**src/rtl/rf_wb_sched.sv**
```systemverilog
// Write-port scheduler and pending-long-op scoreboard for a single-write-port register file.
// Optional protocol checker enabled by defining RF_SCHED_CHECK_EN (DEBUG adds messages).
module rf_wb_sched #(
  parameter int unsigned LQ_DEPTH = 2,
  parameter int unsigned MAX_LONG = 4
) (
  input  logic        clk,
  input  logic        rst,
  input  logic        id_valid_i,
  input  logic [4:0]  id_ra_i,
  input  logic [4:0]  id_rb_i,
  input  logic [4:0]  id_rw_i,
  input  logic        id_wen_i,
  input  logic        id_long_i,
  output logic        stall_o,
  input  logic        wb_valid_i,
  input  logic [4:0]  wb_rw_i,
  input  logic [31:0] wb_data_i,
  input  logic        lu_valid_i,
  input  logic [4:0]  lu_rw_i,
  input  logic [31:0] lu_data_i,
  output logic        lu_ready_o,
  output logic        rf_regwr_o,
  output logic [4:0]  rf_rw_o,
  output logic [31:0] rf_busw_o,
  output logic [31:0] busy_mask_o,
  output logic        sched_err_o
);

  localparam int unsigned RW_W   = 5;
  localparam int unsigned DATA_W = 32;
  localparam int unsigned PTR_W  = (LQ_DEPTH > 1) ? $clog2(LQ_DEPTH) : 1;
  localparam int unsigned OCC_W  = $clog2(LQ_DEPTH + 1);
  localparam int unsigned CNT_W  = $clog2(MAX_LONG + 1);

  typedef struct packed {
    logic [RW_W-1:0]   rw;
    logic [DATA_W-1:0] data;
  } lq_entry_t;

  logic [31:0]      busy_q, busy_d;
  logic [CNT_W-1:0] count_q, count_d;
  logic [PTR_W-1:0] wr_ptr_q, wr_ptr_d;
  logic [PTR_W-1:0] rd_ptr_q, rd_ptr_d;
  logic [OCC_W-1:0] occ_q, occ_d;
  lq_entry_t        lq_mem_q [LQ_DEPTH];
  lq_entry_t        head;

  logic fifo_full, fifo_empty;
  logic raw, waw, cap;
  logic lu_acc, enq, deq, bypass, commit, issue;
  logic [RW_W-1:0] commit_rw;

  assign fifo_full  = (occ_q == OCC_W'(LQ_DEPTH));
  assign fifo_empty = (occ_q == '0);
  assign head       = lq_mem_q[rd_ptr_q];

  // Hazards against registers still owed a long-op result
  assign raw = ((id_ra_i != '0) && busy_q[id_ra_i]) || ((id_rb_i != '0) && busy_q[id_rb_i]);
  assign waw = id_wen_i && (id_rw_i != '0) && busy_q[id_rw_i];
  assign cap = id_long_i && (count_q == CNT_W'(MAX_LONG));

  assign stall_o    = rst || (id_valid_i && (raw || waw || cap || fifo_full));
  assign lu_ready_o = !fifo_full && !rst;
  assign lu_acc     = lu_valid_i && lu_ready_o;
  assign issue      = id_valid_i && id_long_i && !stall_o;

  // WB owns the port; otherwise the oldest queued result; otherwise bypass a fresh one
  assign deq    = !rst && !wb_valid_i && !fifo_empty;
  assign bypass = !rst && !wb_valid_i && fifo_empty && lu_acc;
  assign enq    = lu_acc && !bypass;
  assign commit = deq || bypass;

  always_comb begin
    rf_regwr_o = 1'b0;
    rf_rw_o    = '0;
    rf_busw_o  = '0;
    commit_rw  = '0;
    if (!rst && wb_valid_i) begin
      rf_regwr_o = 1'b1;
      rf_rw_o    = wb_rw_i;
      rf_busw_o  = wb_data_i;
    end else if (deq) begin
      rf_regwr_o = 1'b1;
      rf_rw_o    = head.rw;
      rf_busw_o  = head.data;
      commit_rw  = head.rw;
    end else if (bypass) begin
      rf_regwr_o = 1'b1;
      rf_rw_o    = lu_rw_i;
      rf_busw_o  = lu_data_i;
      commit_rw  = lu_rw_i;
    end
  end

  // Scoreboard and FIFO bookkeeping; issue and commit never touch the same bit
  always_comb begin
    busy_d = busy_q;
    if (commit) busy_d[commit_rw] = 1'b0;
    if (issue && id_wen_i && (id_rw_i != '0)) busy_d[id_rw_i] = 1'b1;
    busy_d[0] = 1'b0;
    count_d  = count_q + CNT_W'(issue) - CNT_W'(commit);
    occ_d    = occ_q + OCC_W'(enq) - OCC_W'(deq);
    wr_ptr_d = enq ? wr_ptr_q + PTR_W'(1) : wr_ptr_q;
    rd_ptr_d = deq ? rd_ptr_q + PTR_W'(1) : rd_ptr_q;
  end

  always_ff @(posedge clk) begin
    if (rst) begin
      busy_q   <= '0;
      count_q  <= '0;
      occ_q    <= '0;
      wr_ptr_q <= '0;
      rd_ptr_q <= '0;
    end else begin
      busy_q   <= busy_d;
      count_q  <= count_d;
      occ_q    <= occ_d;
      wr_ptr_q <= wr_ptr_d;
      rd_ptr_q <= rd_ptr_d;
    end
  end

  always_ff @(posedge clk) begin
    if (enq) lq_mem_q[wr_ptr_q] <= '{rw: lu_rw_i, data: lu_data_i};
  end

  assign busy_mask_o = busy_q;

`ifdef RF_SCHED_CHECK_EN
  logic err_wb, err_lu_idle, err_lu_cnt, err_any;
  logic sched_err_q, sched_err_d;

  assign err_wb      = !rst && wb_valid_i && (wb_rw_i != '0) && busy_q[wb_rw_i];
  assign err_lu_idle = lu_acc && (lu_rw_i != '0) && !busy_q[lu_rw_i];
  assign err_lu_cnt  = lu_acc && (count_q == '0);
  assign err_any     = err_wb || err_lu_idle || err_lu_cnt;

  always_comb begin
    sched_err_d = sched_err_q;
    if (err_any) sched_err_d = 1'b1;
  end

  always_ff @(posedge clk) begin
    if (rst) sched_err_q <= 1'b0;
    else     sched_err_q <= sched_err_d;
  end

`ifdef DEBUG
  always_ff @(posedge clk) begin
    if (err_wb)      $display("rf_wb_sched: WB write to pending r%0d", wb_rw_i);
    if (err_lu_idle) $display("rf_wb_sched: LU result for idle r%0d", lu_rw_i);
    if (err_lu_cnt)  $display("rf_wb_sched: LU result r%0d with no long op outstanding", lu_rw_i);
  end
`endif

  assign sched_err_o = sched_err_q;
`else
  assign sched_err_o = 1'b0;
`endif

endmodule

```
**config.mk**
```make
export PLATFORM = ihp-sg13g2
export DESIGN_NAME = rf_wb_sched
export DESIGN_NICKNAME = d
export VERILOG_FILES = /design/src/rtl/rf_wb_sched.sv
export SDC_FILE = /design/constraint.sdc
export NUM_CORES = 1
export LEC_CHECK = 0
export BUFFER_PORTS_ARGS = -buffer_cell sg13g2_buf_2
export CORE_MARGIN = 17
export CORE_UTILIZATION = 49
export CTS_CLUSTER_SIZE = 4
export DETAILED_ROUTE_END_ITERATION = 16
export GPL_ROUTABILITY_DRIVEN = 1
export GPL_TIMING_DRIVEN = 0
export PLACE_DENSITY_LB_ADDON = 0.05
export RECOVER_POWER = 100
export SLEW_MARGIN = 25
export SYNTH_ARGS = -nofsm -noshare
export SYNTH_HDL_FRONTEND = slang
export SYNTH_SLANG_ARGS = --single-unit
```
**constraint.sdc**
```tcl
create_clock -name clk -period 1.7 [get_ports clk]
set_input_delay 0.085 -clock clk [delete_from_list [all_inputs] [get_ports clk]]
set_output_delay 0.085 -clock clk [all_outputs]
set_load 0.005 [all_outputs]
```
==> results.py, run 1 <==
metrics = {
    "power_and_ir_drop": {
        "powerDensity_nw_per_um2": 546,
        "share_clk_of_total_power_pct": 40.6,
        "power_frac_seq_pct": 47.5,
        "sw_frac_of_total_pct": 17.9,
        "peakVddDrop_v": 0.0136,
        "p_sw_mw": 1.72,
        "leakage_nw": 623,
        "totalPowerFinal_mw": 9.62,
        "power_frac_comb_pct": 11.9,
        "cell_internal_pwr_mw": 7.90,
    },
    "critical_path": {
        "longest_individual_stage_delay_on_the_worst_path_ns": 0.22,
        "worstSetupEndpointType": "primary output",
        "cpMaxStageDelayCell": "sg13g2_dfrbpq_1",
        "regToRegSetupSlack_ns": 0.06,
        "rr_startpoint": "busy_mask_o[25]$_SDFF_PP0_",
        "worstPathBufferInverterCount": 3,
        "worstPathArrival_ns": 1.57,
        "critical_path.startpoint": "busy_mask_o[7]$_SDFF_PP0_",
        "criticalPathCategory": "flop to primary output",
        "reg2reg_path_depth": 10,
        "crit_path_cell_trace": "mux4_1, inv_1, nor4_1, nor4_2, a21o_2, buf_1, nor2b_1, o21ai_1, buf_2",
        "cp-start-kind": "flop",
        "worst-endpoint-required_ns": 1.62,
        "path_delay_family": "simple AND/OR/NAND/NOR gates",
        "path_max_fanout": 5,
        "crit-reg2reg-capture": "busy_mask_o[5]$_SDFF_PP0_",
    },
    "floorplan": {
        "core_um2": 25500,
        "taps": 0,
        "core.rowCount": 42,
        "fp.dieArea_um2": 38000,
        "boundaryPins": 169,
        "die_y_extent_um": 195,
        "effective_utilization_at_floorplan_pct": 49.8,
        "floorplan_die_width_um": 195,
    },
    "logic_synthesis": {
        "yosys.area.top_type": "sg13g2_dfrbpq_1",
        "syn-mean-instance-area_um2": 17.3,
        "synth.yosys.seq_area_share_pct": 43.7,
        "synthesis.area_um2": 12700,
        "synth.yosys.warnings": 1,
        "postSynthRegisterBits": 113,
        "synth_cell_types": 35,
        "yosys_top_cell_area_share_pct": 43.7,
        "number_of_standard_cells_after_synthesis": 734,
        "biggest_area_contributors_in_the_synthesized_netlist": "sg13g2_dfrbpq_1 44%, sg13g2_mux2_1 19%, sg13g2_nand2_1 6.2%",
    },
    "timing": {
        "post-route-min-period_ns": 1.65,
        "setup_repair_after_global_routing_missed_its_margin": "true",
        "timing_worst_slew_pin_value_ns": 0.763,
        "fmax_mhz": 605,
        "final-max-slew-violation-count": 0,
        "tns_ns": 0,
        "final.setup_skew_ns": 0.00438,
        "final.period_utilization_pct": 97.2,
        "finalHoldViolCount": 0,
        "post-route-worst-setup-slack_ns": 0.0473,
        "max_transition_margin_pct": 69.6,
        "setup_violations": 0,
        "pins_over_their_fanout_limit": 1,
    },
    "finish": {
        "fill_cell_instance_count_of_the_final_layout": 1228,
        "final-seq-area_um2": 5570,
        "final_cell_mix": "166 x sg13g2_buf_2, 134 x sg13g2_mux2_1, 113 x sg13g2_tiehi, 107 x sg13g2_nand2_1, 93 x sg13g2_dfrbpq_1",
        "drive_above_1_share_pct": 23.3,
        "area_occupied_by_multi_input_gates_um2": 6410,
        "post-route-cell-area_um2": 17600,
        "fin_nets": 1232,
        "flow.area_growth_from_synthesis_pct": 39.0,
        "final_common_cell": "sg13g2_buf_2",
        "post_layout_nonfiller_instances": 1149,
        "num_antenna_cells": 0,
    },
    "detailed_routing": {
        "detail_route.wl_per_cell_um": 26.9,
        "drt-total-wl_um": 30900,
        "vias": 6531,
        "via_per_inst": 5.68,
        "detailedRoute.firstPassIterationCount": 4,
        "final_antenna_net_count": 0,
        "detail_route.iter0.violations": 310,
        "drc": 0,
    },
    "global_route": {
        "number_of_antenna_violations_at_the_first_check_in_global_routing": 0,
        "gr-max-usage-layer": "Metal2",
        "grt_pass1_vias": 6659,
        "grtUsagemetal3_pct": 16.3,
        "gr-usage-metal2_pct": 28.0,
        "largest_net_degree_at_the_start_of_global_routing": 17,
        "track_usage_pct": 10.8,
        "grt_first_pass_wirelength_um": 47100,
        "grt_overflow": 0,
        "grt_use_metal4_pct": 0.244,
    },
    "placed_design": {
        "placement.setup.worst_slack_ns": -0.419,
        "placed_cells": 1038,
        "port_buffers": 153,
        "gp_routability_congestion": 0.560,
        "detail_placement_hpwl_um": 23400,
        "post_dp_cell_area_um2": 15200,
    },
    "clocking": {
        "clk-insertion-delay-late_ns": 0.37,
        "clock_sink_count": 113,
        "clk_pin_slew_worst_paths_ns": 0.02,
        "cts.path.max_buffers": 3,
        "clock_tree.root_cell": "sg13g2_buf_8",
        "ctsHtreeMaxLevel": 5,
        "tritoncts": "done",
        "cts_buffers": 49,
    },
    "job": {
        "drv_cap": 0,
    },
    "run_status": {
        "violations": "fanout limit",
        "status": "finished with violations",
    },
    "worst_hold_path": {
        "min_path_type": "primary input to flop",
        "hold_start": "wb_valid_i",
        "worstHoldEndpoint": "occ_q[0]$_SDFF_PP0_",
        "worstHoldPathCells": 5,
    },
}
[registers in the layout, summed over array words and instances, names as in the netlist, named ones only]
| name | cells |
|---|---|
| occ_q | 2 |
| busy_mask_o | 31 |
| rd_ptr_q | 1 |
| wr_ptr_q | 1 |
| lq_mem_q | 74 |
| count_q | 3 |
[per-layer routing]
metal | routed length, um | part of all wire, %
Metal3 | 13100 | 42
Metal4 | 1310 | 4.2
Metal5 | 9 | 0.029
Metal2 | 16500 | 53
[area by class of cell]
class | count | share of cell area [%]
Multi-Input combinational cell | 532 | 36.4
Timing Repair Buffer | 242 | 14.1
Buffer | 64 | 3.58
Sequential cell | 113 | 31.6
Clock inverter | 15 | 0.463
Tie cell | 115 | 4.74
Inverter | 19 | 0.587
Clock buffer | 49 | 8.53
[logic make-up after synthesis]
logic type             after synthesis  share of synthesized area [%]
flip-flops                         113                           43.7
buffers and inverters               87                           5.94
multiplexers                       146                           22.8
AND/OR/NAND/NOR                    258                           17.4
AO/OA/AOI/OAI                      125                           9.79
XOR/XNOR                             3                          0.343
other                                2                          0.114
[synth_stat cells]
cell / count
sg13g2_a21o_1: 5
sg13g2_a21o_2: 1
sg13g2_a21oi_1: 7
sg13g2_a221oi_1: 3
sg13g2_a22oi_1: 38
sg13g2_and2_1: 13
sg13g2_and3_1: 6
sg13g2_and4_1: 4
sg13g2_buf_1: 46
sg13g2_buf_16: 1
sg13g2_buf_2: 13
sg13g2_buf_4: 4
sg13g2_buf_8: 4
sg13g2_dfrbpq_1: 113
sg13g2_inv_1: 19
sg13g2_mux2_1: 134
sg13g2_mux4_1: 12
sg13g2_nand2_1: 108
sg13g2_nand2_2: 1
sg13g2_nand2b_1: 16
sg13g2_nand3_1: 15
sg13g2_nand3b_1: 2
sg13g2_nand4_1: 7
sg13g2_nor2_1: 16
sg13g2_nor2b_1: 49
sg13g2_nor3_1: 10
sg13g2_nor4_1: 4
sg13g2_nor4_2: 1
sg13g2_o21ai_1: 71
sg13g2_or2_1: 5
sg13g2_or3_1: 1
sg13g2_tiehi: 1
sg13g2_tielo: 1
sg13g2_xnor2_1: 2
sg13g2_xor2_1: 1
[per-stage QoR]
step	utilization, %	hold slack, ns
CTS	68.8	0.00265
global route	69.2	0.0161
detailed placement	59.6	0.293
floorplan	-	0.214
finish	69.2	0.0251
global placement	58.5	0.293
[power by group through the flow]
stage | Clock (mW) | Combinational [mW] | Sequential (mW)
2_1_floorplan | 0 | 0.788 | 4.52
3_3_place_gp | 0 | 1.04 | 4.58
3_5_place_dp | 0 | 1.07 | 4.59
4_1_cts | 3.93 | 1.14 | 4.57
5_1_grt | 4.10 | 1.25 | 4.61
6_report | 3.90 | 1.15 | 4.57
[what timing repair did]
item,CTS,global route
hold buffers,38,0
setup buffers,4,9
endpoints found under the hold margin,76,0
pin swaps,3,15
resized for setup,45,42
endpoints found under the setup margin,106,102
[worst max path at each step]
stage / end / slack, ns / depth (start not counted)
2_1_floorplan: busy_mask_o[1]$_SDFF_PP0_ / 0.21 / 11
3_3_place_gp: busy_mask_o[23]$_SDFF_PP0_ / -0.02 / 11
3_5_place_dp: busy_mask_o[25]$_SDFF_PP0_ / -0.42 / 13
4_1_cts: rf_busw_o[16] / 0.0008 / 9
5_1_grt: stall_o / -0.05 / 8
6_report: stall_o / 0.05 / 9
[worst reg2reg max path, stage by stage (launching register included)]
cell,delay [ns]
sg13g2_dfrbpq_1,0.22
sg13g2_mux2_1,0.14
sg13g2_mux4_1,0.22
sg13g2_a22oi_1,0.12
sg13g2_and4_1,0.18
sg13g2_and4_1,0.16
sg13g2_buf_2,0.10
sg13g2_nand2_2,0.09
sg13g2_buf_2,0.11
sg13g2_buf_8,0.09
sg13g2_o21ai_1,0.09
Note: power is estimated with default switching activity, not from simulation.
==> run 2: changes to the inputs <==
REMOVE_ABC_BUFFERS = 1   (was unset)
==> results.py, run 2 (synthesis results as in run 1) <==
metrics = {
    "run_status": {
        "status": "finished with violations",
        "violations": "fanout limit",
    },
    "floorplan": {
        "fp.dieArea_um2": 38000,
        "effective_utilization_at_floorplan_pct": 49.8,
        "boundaryPins": 169,
        "floorplan_die_width_um": 195,
        "core_um2": 25500,
        "die_y_extent_um": 195,
        "taps": 0,
        "core.rowCount": 42,
    },
    "placed_design": {
        "port_buffers": 166,
        "detail_placement_hpwl_um": 23900,
        "placed_cells": 1005,
        "post_dp_cell_area_um2": 14800,
        "gp_routability_congestion": 0.588,
    },
    "global_route": {
        "grt_pass1_vias": 6717,
        "grt_first_pass_wirelength_um": 48200,
        "largest_net_degree_at_the_start_of_global_routing": 17,
        "grt_overflow": 0,
        "number_of_antenna_violations_at_the_first_check_in_global_routing": 0,
        "track_usage_pct": 10.9,
    },
    "timing": {
        "final.setup_skew_ns": 0.00630,
        "timing_worst_slew_pin_value_ns": 0.729,
        "setup_repair_after_global_routing_missed_its_margin": "true",
        "pins_over_their_fanout_limit": 1,
        "setup_violations": 0,
        "fin_worst_hold_slack_ns": 0.0395,
        "finalHoldViolCount": 0,
        "tns_ns": 0,
        "max_transition_margin_pct": 70.9,
        "final-max-slew-violation-count": 0,
        "fmax_mhz": 604,
        "post-route-min-period_ns": 1.66,
        "final.period_utilization_pct": 97.4,
    },
    "job": {
        "drv_cap": 0,
    },
    "critical_path": {
        "reg2reg_path_depth": 9,
        "worstPathBufferInverterCount": 1,
        "cpMaxStageDelayCell": "sg13g2_dfrbpq_2",
        "criticalPathCategory": "flop to primary output",
        "worstSetupEndpointType": "primary output",
        "crit-reg2reg-capture": "busy_mask_o[11]$_SDFF_PP0_",
        "regToRegSetupSlack_ns": 0.05,
        "crit_path_cell_trace": "mux4_1, mux2_1, and3_1, nor4_2, nand4_1, nor2b_1, o21ai_1, buf_2",
        "path_max_fanout": 5,
        "cp-start-kind": "flop",
        "worstPathArrival_ns": 1.57,
        "rr_startpoint": "busy_mask_o[28]$_SDFF_PP0_",
        "worst-endpoint-required_ns": 1.62,
        "path_delay_family": "simple AND/OR/NAND/NOR gates",
        "longest_individual_stage_delay_on_the_worst_path_ns": 0.20,
    },
    "detailed_routing": {
        "final_antenna_net_count": 0,
        "detail_route.wl_per_cell_um": 28.1,
        "wl_metal4_um": 1330,
        "metal3_length_um": 13500,
        "detailed_routing_wirelength_on_metal2_um": 16900,
        "drt-total-wl_um": 31800,
        "drc": 0,
        "detail_route.iter0.violations": 414,
        "vias": 6546,
        "via_per_inst": 5.78,
        "detailedRoute.firstPassIterationCount": 4,
    },
    "clocking": {
        "cts.path.max_buffers": 3,
        "clock_tree.root_cell": "sg13g2_buf_8",
        "clock_sink_count": 113,
        "cts_buffers": 49,
        "ctsHtreeMaxLevel": 5,
        "tritoncts": "done",
        "clk_pin_slew_worst_paths_ns": 0.02,
        "clk-insertion-delay-late_ns": 0.36,
    },
    "finish": {
        "largest-register": "lq_mem_q",
        "fin_nets": 1215,
        "num_antenna_cells": 0,
        "post-route-cell-area_um2": 17400,
        "final_cell_mix": "184 x sg13g2_buf_2, 134 x sg13g2_mux2_1, 113 x sg13g2_tiehi, 107 x sg13g2_nand2_1, 90 x sg13g2_dfrbpq_1",
        "drive_above_1_share_pct": 24.6,
        "post_layout_nonfiller_instances": 1132,
        "final_common_cell": "sg13g2_buf_2",
        "largest_reg_flops": 74,
        "flow.area_growth_from_synthesis_pct": 37.2,
    },
    "power_and_ir_drop": {
        "cell_internal_pwr_mw": 7.88,
        "powerDensity_nw_per_um2": 553,
        "power_frac_seq_pct": 47.6,
        "p_sw_mw": 1.75,
        "peakVddDrop_v": 0.0121,
        "power_frac_comb_pct": 11.9,
        "sw_frac_of_total_pct": 18.2,
        "share_clk_of_total_power_pct": 40.5,
        "leakage_nw": 643,
    },
    "worst_hold_path": {
        "worstHoldEndpoint": "busy_mask_o[2]$_SDFF_PP0_",
        "min_path_type": "primary input to flop",
        "hold_start": "rst",
        "worstHoldPathCells": 4,
    },
}
==> run 2: cell types whose count changed in the layout (fill, tap and decap cells not counted), moves of 3 or more <==
| cell | previous run | this run |
|---|---|---|
| sg13g2_buf_2 | 166 | 184 |
| sg13g2_dfrbpq_1 | 93 | 90 |
| sg13g2_buf_1 | 78 | 56 |
| sg13g2_dfrbpq_2 | 20 | 23 |
| sg13g2_buf_4 | 18 | 7 |
==> run 2: power by group through the flow <==
stage / combinational (mW) / sequential [mW] / clock, mW
after floorplan: 0.731 / 4.53 / 0
after global placement: 1.03 / 4.58 / 0
after detailed placement: 1.05 / 4.61 / 0
after CTS: 1.12 / 4.59 / 3.93
after global routing: 1.24 / 4.63 / 4.07
final: 1.15 / 4.58 / 3.90
==> run 2: worst register-to-register path, stage delays in order (launching register included) <==
cell	delay (ns)
sg13g2_dfrbpq_1	0.22
sg13g2_mux2_1	0.14
sg13g2_mux4_1	0.21
sg13g2_a22oi_1	0.13
sg13g2_and4_1	0.17
sg13g2_and4_2	0.21
sg13g2_nand2_2	0.13
sg13g2_buf_8	0.12
sg13g2_buf_8	0.08
sg13g2_o21ai_1	0.11
==> run 2: layer usage <==
layer / vias up / global-route usage, % / share of wire (%)
Metal1: 3335 / - / -
Metal2: 3006 / 27.9 / 53
Metal3: 205 / 16.7 / 43
Metal4: 0 / 0.511 / 4.2
Metal5: - / 0 / 0
==> run 2: cell type report <==
class                           count  area, um^2
Clock buffer                       49        1500
Clock inverter                     15        81.6
Fill cell                        1197        8050
Inverter                           19         105
Multi-Input combinational cell    532        6400
Sequential cell                   113        5580
Tie cell                          115         835
Timing Repair Buffer              289        2890
==> run 2: metrics by stage <==
step | util (%) | power (mW) | setup WS (ns)
final | 68.4 | 9.63 | 0.0434
after global routing | 68.4 | 9.94 | -0.0336
after CTS | 67.2 | 9.64 | 0.00862
after detailed placement | 58.1 | 5.66 | -0.892
after global placement | 56.4 | 5.61 | -2.22
after floorplan | - | 5.26 | -0.922
==> run 2: repair_timing <==
action                                  in CTS  in global routing
hold buffers                                38                  0
pin swaps                                    7                  9
endpoints found under the setup margin      71                 83
cloned                                       0                  0
endpoints found under the hold margin       75                  0
setup buffers                                6                 25
gates resized for setup                     34                 27
==> run 2: worst max path at each step <==
stage,from,slack (ns),cells past startpoint,endpoint
6_report,busy_mask_o[30]$_SDFF_PP0_,0.04,8,stall_o
5_1_grt,busy_mask_o[28]$_SDFF_PP0_,-0.03,8,busy_mask_o[31]$_SDFF_PP0_
4_1_cts,busy_mask_o[23]$_SDFF_PP0_,0.009,8,stall_o
3_5_place_dp,rst,-0.89,14,busy_mask_o[26]$_SDFF_PP0_
3_3_place_gp,rst,-2.22,3,lq_mem_q[0][13]$_DFFE_PP_
2_1_floorplan,occ_q[1]$_SDFF_PP0_,-0.92,4,lq_mem_q[0][0]$_DFFE_PP_
==> run 3: changes to the inputs <==
ABC_AREA = 1   (was unset)
==> results.py, run 3 <==
metrics = {
    "critical_path": {
        "criticalPathCategory": "primary input to flop",
        "path_max_fanout": 8,
        "worstPathArrival_ns": 1.86,
        "longest_individual_stage_delay_on_the_worst_path_ns": 0.18,
        "reg2reg_path_depth": 17,
        "cpMaxStageDelayCell": "sg13g2_buf_4",
        "crit_path_cell_trace": "buf_2, buf_1, buf_4, inv_8, buf_2, nand2_1, nand3_1, nand2_1, nor2_1, nor2_1, nand2_1, nand3_1, nand2_1, nor2_2, nand2_2, nand2_2, nand3_1, nand2b_2, buf_2, a21oi_2, nand2_2, nand2_2, nand2_2, nor2b_2",
        "worst-endpoint-required_ns": 1.94,
        "worstSetupEndpointType": "flop",
        "cp-start-kind": "primary input",
        "cpMostUsedCell": "sg13g2_nand2_2",
    },
    "floorplan": {
        "fp.dieArea_um2": 39800,
        "boundaryPins": 169,
        "taps": 0,
        "core_um2": 26800,
        "core.rowCount": 43,
        "die_y_extent_um": 200,
        "floorplan_die_width_um": 200,
        "effective_utilization_at_floorplan_pct": 50.0,
    },
    "clocking": {
        "ctsHtreeMaxLevel": 5,
        "clock_sink_count": 113,
        "cts.path.max_buffers": 3,
        "clk-insertion-delay-late_ns": 0.37,
        "cts_buffers": 49,
        "clk_pin_slew_worst_paths_ns": 0.02,
        "tritoncts": "done",
        "clock_tree.root_cell": "sg13g2_buf_8",
    },
    "placed_design": {
        "port_buffers": 166,
        "detail_placement_hpwl_um": 25800,
        "placement.setup.worst_slack_ns": -0.974,
        "gp_routability_congestion": 0.543,
    },
    "logic_synthesis": {
        "biggest_area_contributors_in_the_synthesized_netlist": "sg13g2_dfrbpq_1 41%, sg13g2_nand2_1 14%, sg13g2_o21ai_1 8.2%",
        "yosys.area.top_type": "sg13g2_dfrbpq_1",
        "synth.yosys.warnings": 1,
        "syn-mean-instance-area_um2": 13.2,
        "postSynthRegisterBits": 113,
        "synth.most_common_cell": "sg13g2_nand2_1",
        "synth_cell_types": 33,
        "cell_types_with_the_highest_counts_after_synthesis": "251 x sg13g2_nand2_1, 122 x sg13g2_o21ai_1, 113 x sg13g2_dfrbpq_1, 93 x sg13g2_nor2_1, 82 x sg13g2_nand3_1",
        "synth.yosys.seq_area_share_pct": 41.2,
        "yosys_top_cell_area_share_pct": 41.2,
        "number_of_standard_cells_after_synthesis": 1021,
        "synthesis.area_um2": 13400,
        "synth-main-ff-cell": "sg13g2_dfrbpq_1",
    },
    "timing": {
        "final-max-slew-violation-count": 0,
        "post-route-worst-setup-slack_ns": 0.0757,
        "setup_repair_after_global_routing_missed_its_margin": "true",
        "final.setup_skew_ns": 0.0128,
        "pins_over_their_fanout_limit": 1,
        "fin_worst_hold_slack_ns": 0.0239,
        "tns_ns": 0,
        "finalHoldViolCount": 0,
        "post-route-min-period_ns": 1.62,
        "setup_violations": 0,
        "fmax_mhz": 616,
        "max_transition_margin_pct": 88.4,
        "final.period_utilization_pct": 95.5,
        "timing_worst_slew_pin_value_ns": 0.292,
    },
    "finish": {
        "largest_reg_flops": 74,
        "flow.area_growth_from_synthesis_pct": 37.1,
        "final_cell_mix": "244 x sg13g2_nand2_1, 187 x sg13g2_buf_2, 122 x sg13g2_o21ai_1, 113 x sg13g2_tiehi, 91 x sg13g2_dfrbpq_1",
        "drive_above_1_share_pct": 26.0,
        "final_common_cell": "sg13g2_nand2_1",
        "largest-register": "lq_mem_q",
        "fin_nets": 1537,
        "num_antenna_cells": 0,
    },
    "global_route": {
        "grt_first_pass_wirelength_um": 51600,
        "grt_overflow": 0,
        "track_usage_pct": 11.3,
        "largest_net_degree_at_the_start_of_global_routing": 17,
        "grt_pass1_vias": 7662,
        "number_of_antenna_violations_at_the_first_check_in_global_routing": 0,
    },
    "detailed_routing": {
        "detail_route.wl_per_cell_um": 23.4,
        "via_per_inst": 5.36,
        "drc": 0,
        "detail_route.iter0.violations": 477,
        "vias": 7798,
        "final_antenna_net_count": 0,
        "detailedRoute.firstPassIterationCount": 4,
        "drt-total-wl_um": 34100,
    },
    "worst_hold_path": {
        "worstHoldPathCells": 3,
        "min_path_type": "primary input to flop",
    },
    "run_status": {
        "status": "finished with violations",
        "violations": "fanout limit",
    },
    "power_and_ir_drop": {
        "leakage_nw": 656,
        "peakVddDrop_v": 0.0138,
        "powerDensity_nw_per_um2": 515,
    },
    "job": {
        "drv_cap": 0,
    },
}
==> run 3: cell types whose count changed after synthesis, moves of 20 or more <==
cell             previous run  this run
sg13g2_buf_1               46        26
sg13g2_inv_1               19        81
sg13g2_mux2_1             134         5
sg13g2_nand2_1            108       251
sg13g2_nand2_2              1        22
sg13g2_nand2b_1            16        69
sg13g2_nand3_1             15        82
sg13g2_nor2_1              16        93
sg13g2_nor2b_1             49        12
sg13g2_o21ai_1             71       122
==> run 3: power by group <==
part,total (mW),internal (mW),switching [mW]
Combinational,1.17,0.604,0.568
Sequential,4.38,4.24,0.145
Clock,3.92,2.81,1.11
==> run 3: cell type report <==
type / count / area, um^2
clock buffer: 49 / 1500
clock inverter: 15 / 81.6
fill: 1373 / 8430
inverter: 93 / 590
multi-input combinational: 753 / 6590
sequential: 113 / 5580
tie: 115 / 835
timing repair buffer: 316 / 3230
==> run 3: worst paths after layout <==
kind	to	start	slack, ns
worst max-delay path	count_q[2]$_SDFF_PP0_	id_ra_i[2]	0.08
worst min-delay path	busy_mask_o[15]$_SDFF_PP0_	rst	0.02
worst max register to register	count_q[2]$_SDFF_PP0_	busy_mask_o[27]$_SDFF_PP0_	0.09
worst min register to register	flop	rd_ptr_q$_SDFFE_PP0P_	0.28
==> run 3: kinds of logic after synthesis <==
logic type                after synthesis  synth area share, %
and+or+nand+nor                       568                 34.7
other                                   2                0.108
DFF                                   113                 41.2
xor gates and xnor gates                3                0.324
muxes                                   5                0.676
buffers and inverters                 153                 10.2
AOI/OAI and AO/OA                     177                 12.8
==> run 3: per-layer routing <==
layer | vias up | part of all wire [%] | track usage (%) | wire (um)
Metal2 | 3491 | 54 | 29.0 | 18300
Metal5 | - | 0.035 | 0 | 12
Metal1 | 4104 | - | - | -
Metal3 | 201 | 42 | 17.4 | 14400
Metal4 | 2 | 3.9 | 0.0673 | 1330
==> run 3: worst max-delay path, delay by kind of cell <==
kind | cells | cell delay, ns
simple gates | 17 | 1.10
buf+inv | 6 | 0.61
compound gates | 1 | 0.07
==> run 3: metrics by stage <==
stage                     util, %  total power [mW]  std cells  instance area (um^2)
final                        68.6              9.48       1454                 18400
after floorplan                 -              5.06       1074                 13400
after detailed placement     58.0              5.45       1324                 15600
after global placement       55.7              5.39       1240                 14900
after global routing         68.6              9.80       1454                 18400
after CTS                    67.2              9.47       1437                 18000
==> run 3: timing repair <==
item                       4_1_cts  5_1_grt
hold endpoints to repair        77        2
hold buffers                    40        2
gates resized for setup         56       72
pin swaps                        6       18
setup endpoints to repair      142      113
setup buffers                   12       18
